<file path="src/rtl/float_mac_pkg.sv">
// Shared types and constants for the float MAC datapath.
// Sticky tracking in csa_seq_mul is enabled by defining CSA_MUL_STICKY_EN.
package float_mac_pkg;

  localparam int MANT_W = 24;
  localparam int CNT_W  = $clog2(MANT_W);

  typedef enum logic [1:0] {
    IDLE,
    ACCUM,
    RESOLVE,
    DONE
  } state_t;

endpackage

</file>
<file path="src/rtl/csa_seq_mul_if.sv">
// Operand/product valid-ready bundle for csa_seq_mul.
// The sticky signal exists only when CSA_MUL_STICKY_EN is defined.
interface csa_seq_mul_if #(
  parameter int WIDTH = 24
);

  logic               in_valid;
  logic               in_ready;
  logic [WIDTH-1:0]   a;
  logic [WIDTH-1:0]   b;
  logic               out_valid;
  logic               out_ready;
  logic [2*WIDTH-1:0] product;
`ifdef CSA_MUL_STICKY_EN
  logic               sticky;

  modport master (
    output in_valid, a, b, out_ready,
    input  in_ready, out_valid, product, sticky
  );

  modport slave (
    input  in_valid, a, b, out_ready,
    output in_ready, out_valid, product, sticky
  );
`else
  modport master (
    output in_valid, a, b, out_ready,
    input  in_ready, out_valid, product
  );

  modport slave (
    input  in_valid, a, b, out_ready,
    output in_ready, out_valid, product
  );
`endif

endinterface

</file>
<file path="src/rtl/csa_row.sv">
// WIDTH-bit 3:2 carry-save compressor row.
// Carry bit i carries weight i+1 relative to the inputs.
module csa_row #(
  parameter int WIDTH = 24
) (
  input  logic [WIDTH-1:0] x,
  input  logic [WIDTH-1:0] y,
  input  logic [WIDTH-1:0] z,
  output logic [WIDTH-1:0] s,
  output logic [WIDTH-1:0] c
);

  assign s = x ^ y ^ z;
  assign c = (x & y) | (x & z) | (y & z);

endmodule

</file>
<file path="src/rtl/csa_seq_mul.sv">
// Sequential carry-save mantissa multiplier, one multiplier bit per cycle.
// Define CSA_MUL_STICKY_EN to add the sticky (|product[WIDTH-3:0]) output.
module csa_seq_mul
  import float_mac_pkg::*;
#(
  parameter int WIDTH = MANT_W
) (
  input logic         clk,
  input logic         rst,
  csa_seq_mul_if.slave bus
);

  localparam int CW = $clog2(WIDTH);
  localparam logic [CW-1:0] LAST = CW'(WIDTH - 1);
  localparam logic [CW-1:0] STK_END = CW'(WIDTH - 2);

  state_t           state;
  logic [WIDTH-1:0] mc;
  logic [WIDTH-1:0] mp;
  logic [WIDTH-1:0] s_q;
  logic [WIDTH-1:0] c_q;
  logic [WIDTH-1:0] lo;
  logic [CW-1:0]    cnt;

  logic [WIDTH-1:0] pp;
  logic [WIDTH-1:0] s_n;
  logic [WIDTH-1:0] c_n;
  logic [WIDTH:0]   cpa;

  assign pp  = mp[0] ? mc : '0;
  assign cpa = {1'b0, s_q} + {1'b0, c_q};

  csa_row #(
    .WIDTH(WIDTH)
  ) u_row (
    .x(s_q),
    .y(c_q),
    .z(pp),
    .s(s_n),
    .c(c_n)
  );

`ifdef CSA_MUL_STICKY_EN
  // Only the bits that end up in product[WIDTH-3:0] feed sticky.
  logic stk;

  always_ff @(posedge clk or posedge rst) begin
    if (rst) begin
      stk        <= 1'b0;
      bus.sticky <= 1'b0;
    end else begin
      unique case (state)
        IDLE: begin
          if (bus.in_valid) stk <= 1'b0;
        end
        ACCUM: begin
          if (cnt < STK_END) stk <= stk | s_n[0];
        end
        RESOLVE: begin
          bus.sticky <= stk;
        end
        DONE: begin
        end
        default: begin
        end
      endcase
    end
  end
`endif

  always_ff @(posedge clk or posedge rst) begin
    if (rst) begin
      state         <= IDLE;
      bus.in_ready  <= 1'b1;
      bus.out_valid <= 1'b0;
      bus.product   <= '0;
      mc            <= '0;
      mp            <= '0;
      s_q           <= '0;
      c_q           <= '0;
      lo            <= '0;
      cnt           <= '0;
    end else begin
      unique case (state)
        IDLE: begin
          if (bus.in_valid) begin
            mc           <= bus.a;
            mp           <= bus.b;
            s_q          <= '0;
            c_q          <= '0;
            lo           <= '0;
            cnt          <= '0;
            bus.in_ready <= 1'b0;
            state        <= ACCUM;
          end
        end
        ACCUM: begin
          // Sum bit 0 is final; carries are already one place up.
          lo  <= {s_n[0], lo[WIDTH-1:1]};
          s_q <= {1'b0, s_n[WIDTH-1:1]};
          c_q <= c_n;
          mp  <= mp >> 1;
          cnt <= cnt + 1'b1;
          if (cnt == LAST) state <= RESOLVE;
        end
        RESOLVE: begin
          bus.product   <= {cpa[WIDTH-1:0], lo};
          bus.out_valid <= 1'b1;
          state         <= DONE;
        end
        DONE: begin
          if (bus.out_ready) begin
            bus.out_valid <= 1'b0;
            bus.in_ready  <= 1'b1;
            state         <= IDLE;
          end
        end
        default: begin
          state <= IDLE;
        end
      endcase
    end
  end

  cpa_no_carry: assert property (
    @(posedge clk) disable iff (rst)
    (state == RESOLVE) |-> !cpa[WIDTH]
  );

endmodule
</file>
<file path="src/flat_wrapper.sv">
// flat-port wrapper written by rule: the top's interface ports become plain ports
module csa_seq_mul_flat import float_mac_pkg::*;
#(
  parameter int WIDTH = MANT_W
)
  (clk, rst, bus_in_valid, bus_a, bus_b, bus_out_ready, bus_in_ready, bus_out_valid, bus_product);
  csa_seq_mul_if #(.WIDTH(WIDTH)) bus_i ();
  input logic clk;
  input logic rst;
  input wire logic [$bits(bus_i.in_valid)-1:0] bus_in_valid;
  input wire logic [$bits(bus_i.a)-1:0] bus_a;
  input wire logic [$bits(bus_i.b)-1:0] bus_b;
  input wire logic [$bits(bus_i.out_ready)-1:0] bus_out_ready;
  output wire logic [$bits(bus_i.in_ready)-1:0] bus_in_ready;
  output wire logic [$bits(bus_i.out_valid)-1:0] bus_out_valid;
  output wire logic [$bits(bus_i.product)-1:0] bus_product;
  assign bus_i.in_valid = bus_in_valid;
  assign bus_i.a = bus_a;
  assign bus_i.b = bus_b;
  assign bus_i.out_ready = bus_out_ready;
  assign bus_in_ready = bus_i.in_ready;
  assign bus_out_valid = bus_i.out_valid;
  assign bus_product = bus_i.product;
  csa_seq_mul #(.WIDTH(WIDTH)) u_core (.clk(clk), .rst(rst), .bus(bus_i));
endmodule
</file>
<file path="config.mk">
export PLATFORM = ihp-sg13g2
export DESIGN_NAME = csa_seq_mul_flat
export DESIGN_NICKNAME = d
export VERILOG_FILES = /design/src/rtl/float_mac_pkg.sv /design/src/rtl/csa_seq_mul_if.sv /design/src/rtl/csa_row.sv /design/src/rtl/csa_seq_mul.sv /design/src/flat_wrapper.sv
export SDC_FILE = /design/constraint.sdc
export NUM_CORES = 1
export LEC_CHECK = 0
export ABC_AREA = 1
export CAP_MARGIN = 25
export CORE_MARGIN = 20
export CORE_UTILIZATION = 45
export CTS_BUF_LIST = sg13g2_buf_16
export CTS_CLUSTER_DIAMETER = 120
export CTS_CLUSTER_SIZE = 5
export DETAILED_ROUTE_END_ITERATION = 10
export DONT_BUFFER_PORTS = 1
export PLACE_DENSITY_LB_ADDON = 0.1
export SYNTH_ARGS = -nofsm -noshare
export SYNTH_HDL_FRONTEND = slang
export SYNTH_SLANG_ARGS = --single-unit
</file>
<file path="constraint.sdc">
create_clock -name clk -period 3.6 [get_ports clk]
set_input_delay 0.36 -clock clk [delete_from_list [all_inputs] [get_ports clk]]
set_output_delay 0.36 -clock clk [all_outputs]
set_load 0.05 [all_outputs]
</file>
[Word level (Yosys, flattened, before mapping)]
Index checks and enable logic that the tools add are counted.
Storage, ports and cells
  bits in latches: 0
  memories kept: 0
  bits of input ports: 52
  logic and storage cells: 53
  output and inout port bits: 50
  RAM bits: 0
  flip-flop bits (word level): 177
  ROM bits: 0
Operators by class
  reductions and logical operators: 9
  add/sub/neg operators: 2
  divide/modulo/power cells: 0
  multipliers: 0
  muxes and demuxes: 18
  bitwise gates (word level): 7
  shift operators: 0
  magnitude comparators: 0
  eq/ne operators: 7
Operators with widths (number)
  $pmux 24 s2: 4
  $and 24x24->24: 3
  $mux 24: 3
  $or 24x24->24: 2
  $xor 24x24->24: 2
  $add 24x24->24: 1
  $pmux 5 s2: 1
  $pmux 2 s4: 1
  $mux 2: 3
  $reduce_and 2->1: 3
  $reduce_and 3->1: 2
  $reduce_bool 2->1: 3
  $add 5x1->5 const B: 1
  $eq 5x5->1 const B: 1
  $mux 5: 1
  $eq 2x2->1 const B: 2
  $ne 2x2->1 const B: 2
  $pmux 1 s2: 2
  $mux 1: 3
  $eq 2x1->1 const B: 1
  $logic_not 2->1: 1
  $ne 2x1->1 const B: 1

[Depth between registers and ports, before layout]
Gate-level depths: netlist of the first run.
  word-level depth: 5
  mapped depth: 27
  gate-level depth less buffers: 27

[Modules after synthesis]
A second synthesis of the first run with hierarchy kept.
Unflattened totals
  cell total of the unflattened synthesis: 1187
  area, all modules: 16931.9 um2
By module, submodules not included
  csa_seq_mul: sequential area each 8622.0 um2, area an instance 14674.8 um2, instances 1, cells each 904
  csa_row: sequential area each 0.0 um2, area an instance 2257.1 um2, instances 1, cells each 283

[Worst setup path after synthesis of the first run]
Ideal clock, no wire load.
  path kind: register to register
  from: register u_core.s_q[0]
  to: register, netlist name u_core.bus.product[47]
  period minus slack after synthesis: 1.795 ns
  data required time: 3.482 ns
  path buffers: 0
  setup time: 0.118 ns
  path slack: 1.805 ns
  data arrival time: 1.677 ns
  cell stages (with the launch flop): 27
  path through: dfrbpq_1 nand2_2 o21ai_1 nand2_2 nand3_1 nand3_1 nand2_2 nand2_1 nand2_2 nand3_1 nand2_2 nand2_1 nand2_2 nand2_2 nand2_2 nand2_1 nand2_2 nand2_2 nand2_2 nand2_1 nand2_2 nand2_2 nand2_2 nand2_2 nand3_1 nand3_1 nand2_2
On the way
  word-level cells in the longest chain between the ends: 1
RTL lines
  start, declared: RTL line csa_seq_mul.sv:20  | logic [WIDTH-1:0] s_q;
  start signal, assigned: RTL line csa_seq_mul.sv:100  | s_q <= {1'b0, s_n[WIDTH-1:1]};
  $add 24x24->24: RTL line csa_seq_mul.sv:31  | assign cpa = {1'b0, s_q} + {1'b0, c_q};
No other way between the ends.
A chain may end at the register's enable or synchronous reset.

[Final worst setup path of the first run]
  from: register u_core.c_q[0]
  to: register, netlist name u_core.bus.product[47]
On the way
  word-level cells in the longest chain between the ends: 1
RTL lines
  start, declared: RTL line csa_seq_mul.sv:21  | logic [WIDTH-1:0] c_q;
  start signal, assigned: RTL line csa_seq_mul.sv:101  | c_q <= c_n;
  $add 24x24->24: RTL line csa_seq_mul.sv:31
No other way between the ends.

==> summary.txt, run 1 <==
Status
  – Run status: finished with violations
  – Failing checks: fanout limit

Timing
  – Max-fanout violation count: 1
  – Final Max Slew Viols: 0
  – Fmax: 495 MHz
  – Worst-Margin Slew: 367 ps
  – Setup-failing EPs final: 0
  – Slew HR: 85.4%
  – Period utilization: 56.2%
  – Final worst path period need: 2020 ps
  – Hold Vio Cnt, Final: 0
  – Final WS setup: 1580 ps
  – RSZ-0062 raised after global routing: no
  – Setup TNS: 0 ps
  – Hold slack: 157 ps
  – Worst clock skew: 7.28 ps

Global routing
  – Vias in the first global route: 6,903
  – First-pass GRT wire length: 43.8 mm
  – Initial antenna violation count: 0
  – GR Util All Layers: 7.25%
  – Largest net degree at the start of global routing: 17
  – Gr ovfl total: 0

Worst setup path
  – CP peak stage delay: 200 ps
  – WP data required: 3770 ps
  – Cell with the largest stage delay on the worst path: dfrbpq_1
  – R2R cell count: 26
  – CP endpoint kind: flip-flop
  – Kind of critical path: flip-flop to flip-flop
  – Crit path DAT: 2190 ps
  – Worst-path maximum fanout: 6
  – Reg2reg end: u_core.bus.product[47]
  – Buf+Inv Stages, Crit Path: 0
  – Top cell by count, worst path: nand2_2
  – Flop2flop setup slack: 1580 ps
  – R2R Path Start: u_core.c_q[0]
  – Critical path's top delay family: simple AND/OR/NAND/NOR gates
  – CP Launch Type: flip-flop

Drt
  – DRT antenna net count: 0
  – Iteration count of the initial detailed-routing pass: 4
  – Vias: 6,412
  – Total length of routed wires: 27.3 mm
  – Post-DR vias/cell: 5.69
  – Wirelength per Cell: 24.2 um
  – 1st-iter DRT viols: 187
  – Drt drc: 0

Min path
  – Hold Path Class: input port to flip-flop
  – HP Start: bus_in_valid
  – Hold EP: u_core.cnt[1]
  – Hold depth: 1

Final layout
  – Share of layout cells above drive strength 1: 10.1%
  – Area delta synth->final: 16.5%
  – Register Area: 0.00862 mm2
  – Footprint of the multi-input gates: 0.00588 mm2
  – Fill cell count: 1,865
  – Post-layout nets: 1,165
  – Layout Utilization: 54.2%
  – Diode count: 0

Clocking
  – Cts hold-fix bufs: 0
  – Clock Latency Late Sink: 290 ps
  – Post-CTS sizing: 0
  – Post-CTS Setup Inserts: 0
  – Htree depth: 5
  – Inserted Clock Buffers: 49
  – Clock transition at path regs: 20 ps
  – Root Driver: buf_16
  – CTS tree: built
  – Sink Count: 176
  – Max clock buf depth: 3

Place
  – Dpl hpwl: 20.9 mm
  – Number of port buffers: 0
  – Final GP Congestion: 0.514
  – Pre-CTS setup slack: 1560 ps

Die
  – Std-Cell Core Area: 0.0338 mm2
  – Site row count: 48
  – Die width: 227 um
  – IO Count: 102
  – Well Taps: 0
  – Die Y: 227 um
  – Die ar.: 0.0515 mm2
  – Initial core utilization: 46.5%

Synth
  – Seq/Total Area, Yosys: 54.9%
  – Post-Syn Area: 0.0157 mm2
  – Ys Warns: 1
  – Unique masters post-synth: 25
  – Cells after Synth: 1,018
  – Post-Syn Area per Cell: 15.4 um2
  – Net Count, Synth: 1,070
  – Synth Register Bits: 176

Run
  – # Max-Cap Violations: 0

Power
  – Power density of the placed cells: 522 mW/mm2
  – Pleak: 1090 nW
  – IR drop worst, VDD: 9060 uV
==> stage by stage <==
step                power (mW)  std cells  cell area [um2]
detailed placement        6.87       1062            16000
finish                    9.55       1127            18300
floorplan                 6.31       1018            15700
global route              10.1       1127            18300
CTS                       9.64       1127            18300
global placement          6.84       1062            16000
==> worst max path at each step <==
| stage | start | end | slack, ps | cells past startpoint |
|---|---|---|---|---|
| 2_1_floorplan | rst | u_core.bus.in_ready | 40 | 1 |
| 3_3_place_gp | u_core.s_q[0] | u_core.bus.product[47] | 1580 | 27 |
| 3_5_place_dp | u_core.s_q[0] | u_core.bus.product[47] | 1560 | 27 |
| 4_1_cts | u_core.s_q[0] | u_core.bus.product[47] | 1580 | 26 |
| 5_1_grt | u_core.s_q[0] | u_core.bus.product[47] | 1370 | 27 |
| 6_report | u_core.c_q[0] | u_core.bus.product[47] | 1580 | 26 |
==> cell type report <==
| class | count | share of cell area [%] |
|---|---|---|
| flip-flops and latches | 176 | 47.1 |
| repair buffers | 87 | 3.47 |
| clock buffers | 49 | 12.1 |
| clock inverters | 16 | 0.476 |
| multi-input cells | 652 | 32.1 |
| inverters | 147 | 4.76 |
==> layer usage <==
metal	GRT usage, %	up-vias	wire [um]	part of all wire (%)
Metal1	-	3608	-	-
Metal2	16.5	2786	13900	51
Metal3	12.8	18	13300	49
Metal4	0	0	87	0.32
Metal5	0	-	0	0
==> where the power goes <==
group          switching (mW)  total [mW]  internal, mW
combinational            1.29        2.10         0.813
clock                   0.748        2.73          1.98
sequential              0.798        4.72          3.92
total                    2.83        9.55          6.72
==> synth_stat cells, drive strengths merged <==
cell type / count / share of area (%)
dfrbpq: 176 / 55
nand2: 162 / 8.2
inv: 147 / 5.5
nor2: 133 / 6.4
o21ai: 107 / 6.2
a21oi: 95 / 5.5
nand3: 60 / 3.5
buf: 43 / 2.2
nand2b: 43 / 2.6
mux2: 21 / 2.4
xnor2: 21 / 1.9
a21o: 2 / 0.16
nor2b: 2 / 0.12
a221oi: 1 / 0.092
a22oi: 1 / 0.069
and3: 1 / 0.081
nand3b: 1 / 0.081
nand4: 1 / 0.069
xor2: 1 / 0.092
==> cell families (layout without fill, tap and decap cells) <==
group / count (synthesis) / count (layout) / share of synthesized area, %
AOI/OAI and AO/OA: 206 / 206 / 12.0
buffers and inverters: 190 / 299 / 7.74
and+or+nand+nor: 403 / 403 / 21.0
muxes: 21 / 21 / 2.42
DFF: 176 / 176 / 54.9
xor gates and xnor gates: 22 / 22 / 2.03
==> flip-flops by register name, indices dropped and copies added (netlist names) <==
name and flops:
u_core.bus.out_valid 1, u_core.mp 24, u_core.c_q 24, u_core.bus.in_ready 1, u_core.bus.product 48, u_core.state 2, u_core.mc 24, u_core.s_q 23
u_core.cnt 5, u_core.lo 24
==> placed cells by master (no fill, tap or decap), drive strengths merged <==
master / instances
dfrbpq: 176
inv: 163
nand2: 162
buf: 136
nor2: 133
o21ai: 107
a21oi: 95
nand3: 60
nand2b: 43
mux2: 21
xnor2: 21
nor2b: 2
a21o: 2
xor2: 1
nand3b: 1
nand4: 1
a221oi: 1
a22oi: 1
and3: 1
==> worst register-to-register path: cells and delay by family, from the launching register on <==
kind | cells | stage delay, ps
AO/OA/AOI/OAI | 1 | 190
AND/OR/NAND/NOR | 25 | 1510
flip-flops | 1 | 200
Note: power is estimated with default switching activity, not from simulation.
==> inputs of run 2 (changes only) <==
- clock period: 3.6 -> 1.8 ns (I/O delays scaled with it)
==> summary.txt, run 2 (synthesis results as in run 1) <==
Final layout
  – Most frequent cells in the layout: 173 x dfrbpq_1, 144 x buf_1, 143 x inv_1, 124 x nor2_1, 120 x nand2_1
  – Non-filler cells in the finished layout: 1,209
  – Area delta synth->final: 21.5%
  – Post-layout nets: 1,247
  – Share of layout cells above drive strength 1: 11.7%
  – Diode count: 0
  – Layout Utilization: 56.5%
  – Max reg flops: 48
  – Top reg by flops: u_core.bus.product
  – Commonest non-fill, non-tap cell in the layout: dfrbpq_1

Clocking
  – Htree depth: 5
  – Sink Count: 176
  – Inserted Clock Buffers: 49
  – Clock Latency Late Sink: 290 ps
  – Clock transition at path regs: 20 ps
  – CTS tree: built
  – Max clock buf depth: 3
  – Root Driver: buf_16

Place
  – Dpl hpwl: 21.6 mm
  – Final GP Congestion: 0.524
  – Placed cell count: 1,106
  – Number of port buffers: 0

Global routing
  – Gr ovfl total: 0
  – Metal4 Usage GRT: 0%
  – First-pass GRT wire length: 45.4 mm
  – Largest net degree at the start of global routing: 17
  – GR Util All Layers: 7.50%
  – Busiest grt layer: Metal2
  – GRT Metal3 Usage: 13.2%
  – Vias in the first global route: 7,178
  – Metal2 Track Usage GR: 17.2%
  – Initial antenna violation count: 0

Worst setup path
  – Reg2reg end: u_core.bus.product[47]
  – WP data required: 1980 ps
  – R2R cell count: 27
  – Flop2flop setup slack: -90 ps
  – Kind of critical path: flip-flop to flip-flop
  – CP peak stage delay: 190 ps
  – Worst-path maximum fanout: 2
  – CP Launch Type: flip-flop
  – Crit path DAT: 2060 ps
  – Buf+Inv Stages, Crit Path: 1
  – Cell with the largest stage delay on the worst path: dfrbpq_2
  – Top cell by count, worst path: nand2_2
  – R2R Path Start: u_core.s_q[0]
  – Critical path's top delay family: simple AND/OR/NAND/NOR gates
  – CP endpoint kind: flip-flop

Timing
  – Period utilization: 105%
  – Max-fanout violation count: 1
  – Final Max Slew Viols: 0
  – Fmax: 530 MHz
  – Slew HR: 83.3%
  – Hold Vio Cnt, Final: 0
  – Final worst path period need: 1890 ps
  – Worst clock skew: 14.7 ps
  – Final WS setup: -86.3 ps
  – RSZ-0062 raised after global routing: yes
  – Setup-failing EPs final: 5
  – Worst-Margin Slew: 419 ps

Drt
  – DRT antenna net count: 0
  – Total length of routed wires: 28.5 mm
  – Vias: 6,716
  – Wirelength per Cell: 23.6 um
  – 1st-iter DRT viols: 199
  – Post-DR vias/cell: 5.56
  – Iteration count of the initial detailed-routing pass: 4
  – Drt drc: 0

Status
  – Failing checks: fanout limit, setup timing
  – Run status: finished with violations

Power
  – IR drop worst, VDD: 12,400 uV
  – Internal power: 13.6 mW
  – Power density of the placed cells: 1020 mW/mm2
  – Comb power frac: 23.2%
  – Switching power share of the total: 29.7%
  – Net Switching: 5.77 mW
  – Total power: 19.4 mW
  – Seq pwr share: 48.6%
  – Pleak: 1050 nW
  – Clock share of power: 28.2%

Die
  – Well Taps: 0
  – Die width: 227 um
  – Site row count: 48
  – Initial core utilization: 46.5%
  – Die ar.: 0.0515 mm2
  – IO Count: 102
  – Die Y: 227 um
  – Std-Cell Core Area: 0.0338 mm2

Min path
  – Hold depth: 2
  – Hold Path Class: input port to flip-flop
  – HP Start: bus_a[3]
  – Hold EP: u_core.mc[3]

Run
  – # Max-Cap Violations: 0
run 2: power groups by stage:
stage	Sequential, mW	Clock (mW)	Combinational [mW]
2_1_floorplan	9.20	0	3.36
4_1_cts	9.50	5.53	4.54
6_report	9.44	5.48	4.50
3_3_place_gp	9.50	0	4.38
3_5_place_dp	9.53	0	4.40
5_1_grt	9.63	5.70	5.16
run 2: worst max-delay path by stage:
stage / cells past startpoint / to / startpoint
after floorplan: 26 / u_core.bus.product[47] / u_core.s_q[0]
after global placement: 27 / u_core.bus.product[47] / u_core.s_q[0]
after detailed placement: 27 / u_core.bus.product[47] / u_core.s_q[0]
after CTS: 25 / u_core.bus.product[46] / u_core.s_q[0]
after global routing: 27 / u_core.bus.product[47] / u_core.c_q[0]
final: 27 / u_core.bus.product[47] / u_core.s_q[0]
run 2: layout make-up:
class | instances | area, um2
fillers | 1839 | 14700
flip-flops and latches | 176 | 8630
clock inverters | 16 | 87.1
repair buffers | 169 | 1380
clock buffers | 49 | 2220
inverters | 147 | 876
multi-input cells | 652 | 5910
run 2: repair_timing:
action                     in CTS  in global routing
setup buffers                  34                  9
setup endpoints to repair       6                 13
pin swaps                       3                  7
hold endpoints to repair        9                  1
hold buffers                    8                  1
cloned                          0                  0
resized for setup               8                  9
run 2: layer usage:
metal	vias up	wire length (um)
Metal1	3741	-
Metal2	2921	14600
Metal3	48	13700
Metal4	6	188
Metal5	-	29
run 2: through the flow:
step / setup TNS (ps) / area (um2) / setup WS (ps) / hold slack, ps
3_3_place_gp: -232 / 16400 / -105 / 266
5_1_grt: -1900 / 19100 / -294 / 0.462
6_report: -319 / 19100 / -86.3 / 19.2
3_5_place_dp: -448 / 16400 / -131 / 271
4_1_cts: -101 / 19100 / -55.9 / 5.15
2_1_floorplan: 0 / 15700 / 5.39 / 261
==> inputs of run 3 (changes only) <==
- SKIP_CTS_REPAIR_TIMING: not set -> 1
==> summary.txt, run 3 (synthesis results as in run 1) <==
Drt
  – Vias: 6,593
  – Post-DR vias/cell: 5.57
  – Wirelength per Cell: 23.8 um
  – DRT antenna net count: 0
  – Iteration count of the initial detailed-routing pass: 4
  – Drt drc: 0
  – Total length of routed wires: 28.1 mm
  – 1st-iter DRT viols: 207

Place
  – Pre-CTS setup slack: -131 ps
  – Placed cell count: 1,106
  – Final GP Congestion: 0.524
  – Dpl hpwl: 21.6 mm
  – Number of port buffers: 0

Worst setup path
  – CP Launch Type: flip-flop
  – CP peak stage delay: 180 ps
  – Crit path launch: u_core.c_q[0]
  – Worst-path maximum fanout: 2
  – Top cell by count, worst path: nand2_2
  – WP data required: 1980 ps
  – Cell with the largest stage delay on the worst path: dfrbpq_2
  – CP endpoint kind: flip-flop
  – Kind of critical path: flip-flop to flip-flop
  – R2R Path Start: u_core.c_q[0]
  – Crit path DAT: 2050 ps

Clocking
  – Clock Latency Late Sink: 290 ps
  – Root Driver: buf_16
  – Inserted Clock Buffers: 49
  – CTS tree: built
  – Clock transition at path regs: 20 ps
  – Htree depth: 5
  – Sink Count: 176
  – Max clock buf depth: 3

Die
  – IO Count: 102
  – Die Y: 227 um
  – Die width: 227 um
  – Well Taps: 0
  – Die ar.: 0.0515 mm2
  – Site row count: 48
  – Initial core utilization: 46.5%
  – Std-Cell Core Area: 0.0338 mm2

Timing
  – Final WS setup: -67.0 ps
  – Slew HR: 83.7%
  – Period utilization: 104%
  – Max-fanout violation count: 1
  – Worst clock skew: 14.4 ps
  – Setup-failing EPs final: 2
  – Final Max Slew Viols: 0
  – Final worst path period need: 1870 ps
  – Hold slack: 19.5 ps
  – Hold Vio Cnt, Final: 0
  – RSZ-0062 raised after global routing: yes
  – Fmax: 536 MHz
  – Worst-Margin Slew: 409 ps

Final layout
  – Non-filler cells in the finished layout: 1,184
  – Layout Utilization: 56.0%
  – Area delta synth->final: 20.3%
  – Most frequent cells in the layout: 172 x dfrbpq_1, 143 x inv_1, 123 x nor2_1, 123 x nand2_1, 122 x buf_1
  – Diode count: 0
  – Share of layout cells above drive strength 1: 11.6%
  – Fill cell count: 1,848
  – Max reg flops: 48
  – Post-layout nets: 1,222
  – Top reg by flops: u_core.bus.product
  – Commonest non-fill, non-tap cell in the layout: dfrbpq_1

Run
  – # Max-Cap Violations: 0

Global routing
  – Gr ovfl total: 0
  – Vias in the first global route: 7,030
  – First-pass GRT wire length: 44.4 mm
  – Initial antenna violation count: 0
  – Largest net degree at the start of global routing: 17
  – GR Util All Layers: 7.35%

Min path
  – HP Start: bus_a[3]
  – Hold Path Class: input port to flip-flop

Power
  – Total power: 19.3 mW
  – Power density of the placed cells: 1020 mW/mm2
  – Pleak: 1060 nW
  – IR drop worst, VDD: 12,500 uV

Status
  – Failing checks: fanout limit, setup timing
  – Run status: finished with violations
==> run 3: final cells by class <==
type / instances / area [um2] / area share [%]
Clock buffer: 49 / 2220 / 11.8
Clock inverter: 16 / 87.1 / 0.461
Inverter: 147 / 876 / 4.63
Multi-Input combinational cell: 652 / 5900 / 31.2
Sequential cell: 176 / 8630 / 45.6
Timing Repair Buffer: 144 / 1190 / 6.29
==> run 3: final timing paths <==
kind	end	slack [ps]	cells past startpoint
setup / recovery	u_core.bus.product[46]	-70	25
hold / removal	u_core.mc[3]	20	2
setup reg to reg	u_core.bus.product[46]	-70	25
hold reg to reg	u_core.lo[3]	280	2
max in group asynchronous	u_core.bus.product[14]	1140	3
min in group asynchronous	u_core.bus.product[17]	60	1
==> run 3: layer usage <==
metal	up-vias	GRT usage, %	wire length, um
Metal5	-	0	0
Metal4	0	0	116
Metal3	26	13.1	13700
Metal2	2874	16.6	14300
Metal1	3693	-	-
==> run 3: per-stage QoR <==
step	instance area, um2	setup TNS (ps)
6_report	18900	-96.7
5_1_grt	18900	-1340
4_1_cts	18700	-346
3_5_place_dp	16400	-448
3_3_place_gp	16400	-232
2_1_floorplan	15700	0
==> run 3: critical path, delay by kind of cell (launching register included) <==
kind            cells  cell delay [ps]
flops               1              180
compound gates      1              130
simple gates       24             1450
==> run 3: power by group <==
group	total, mW	switching (mW)	internal [mW]
combinational	4.42	2.63	1.78
clock	5.48	1.51	3.97
sequential	9.44	1.59	7.85
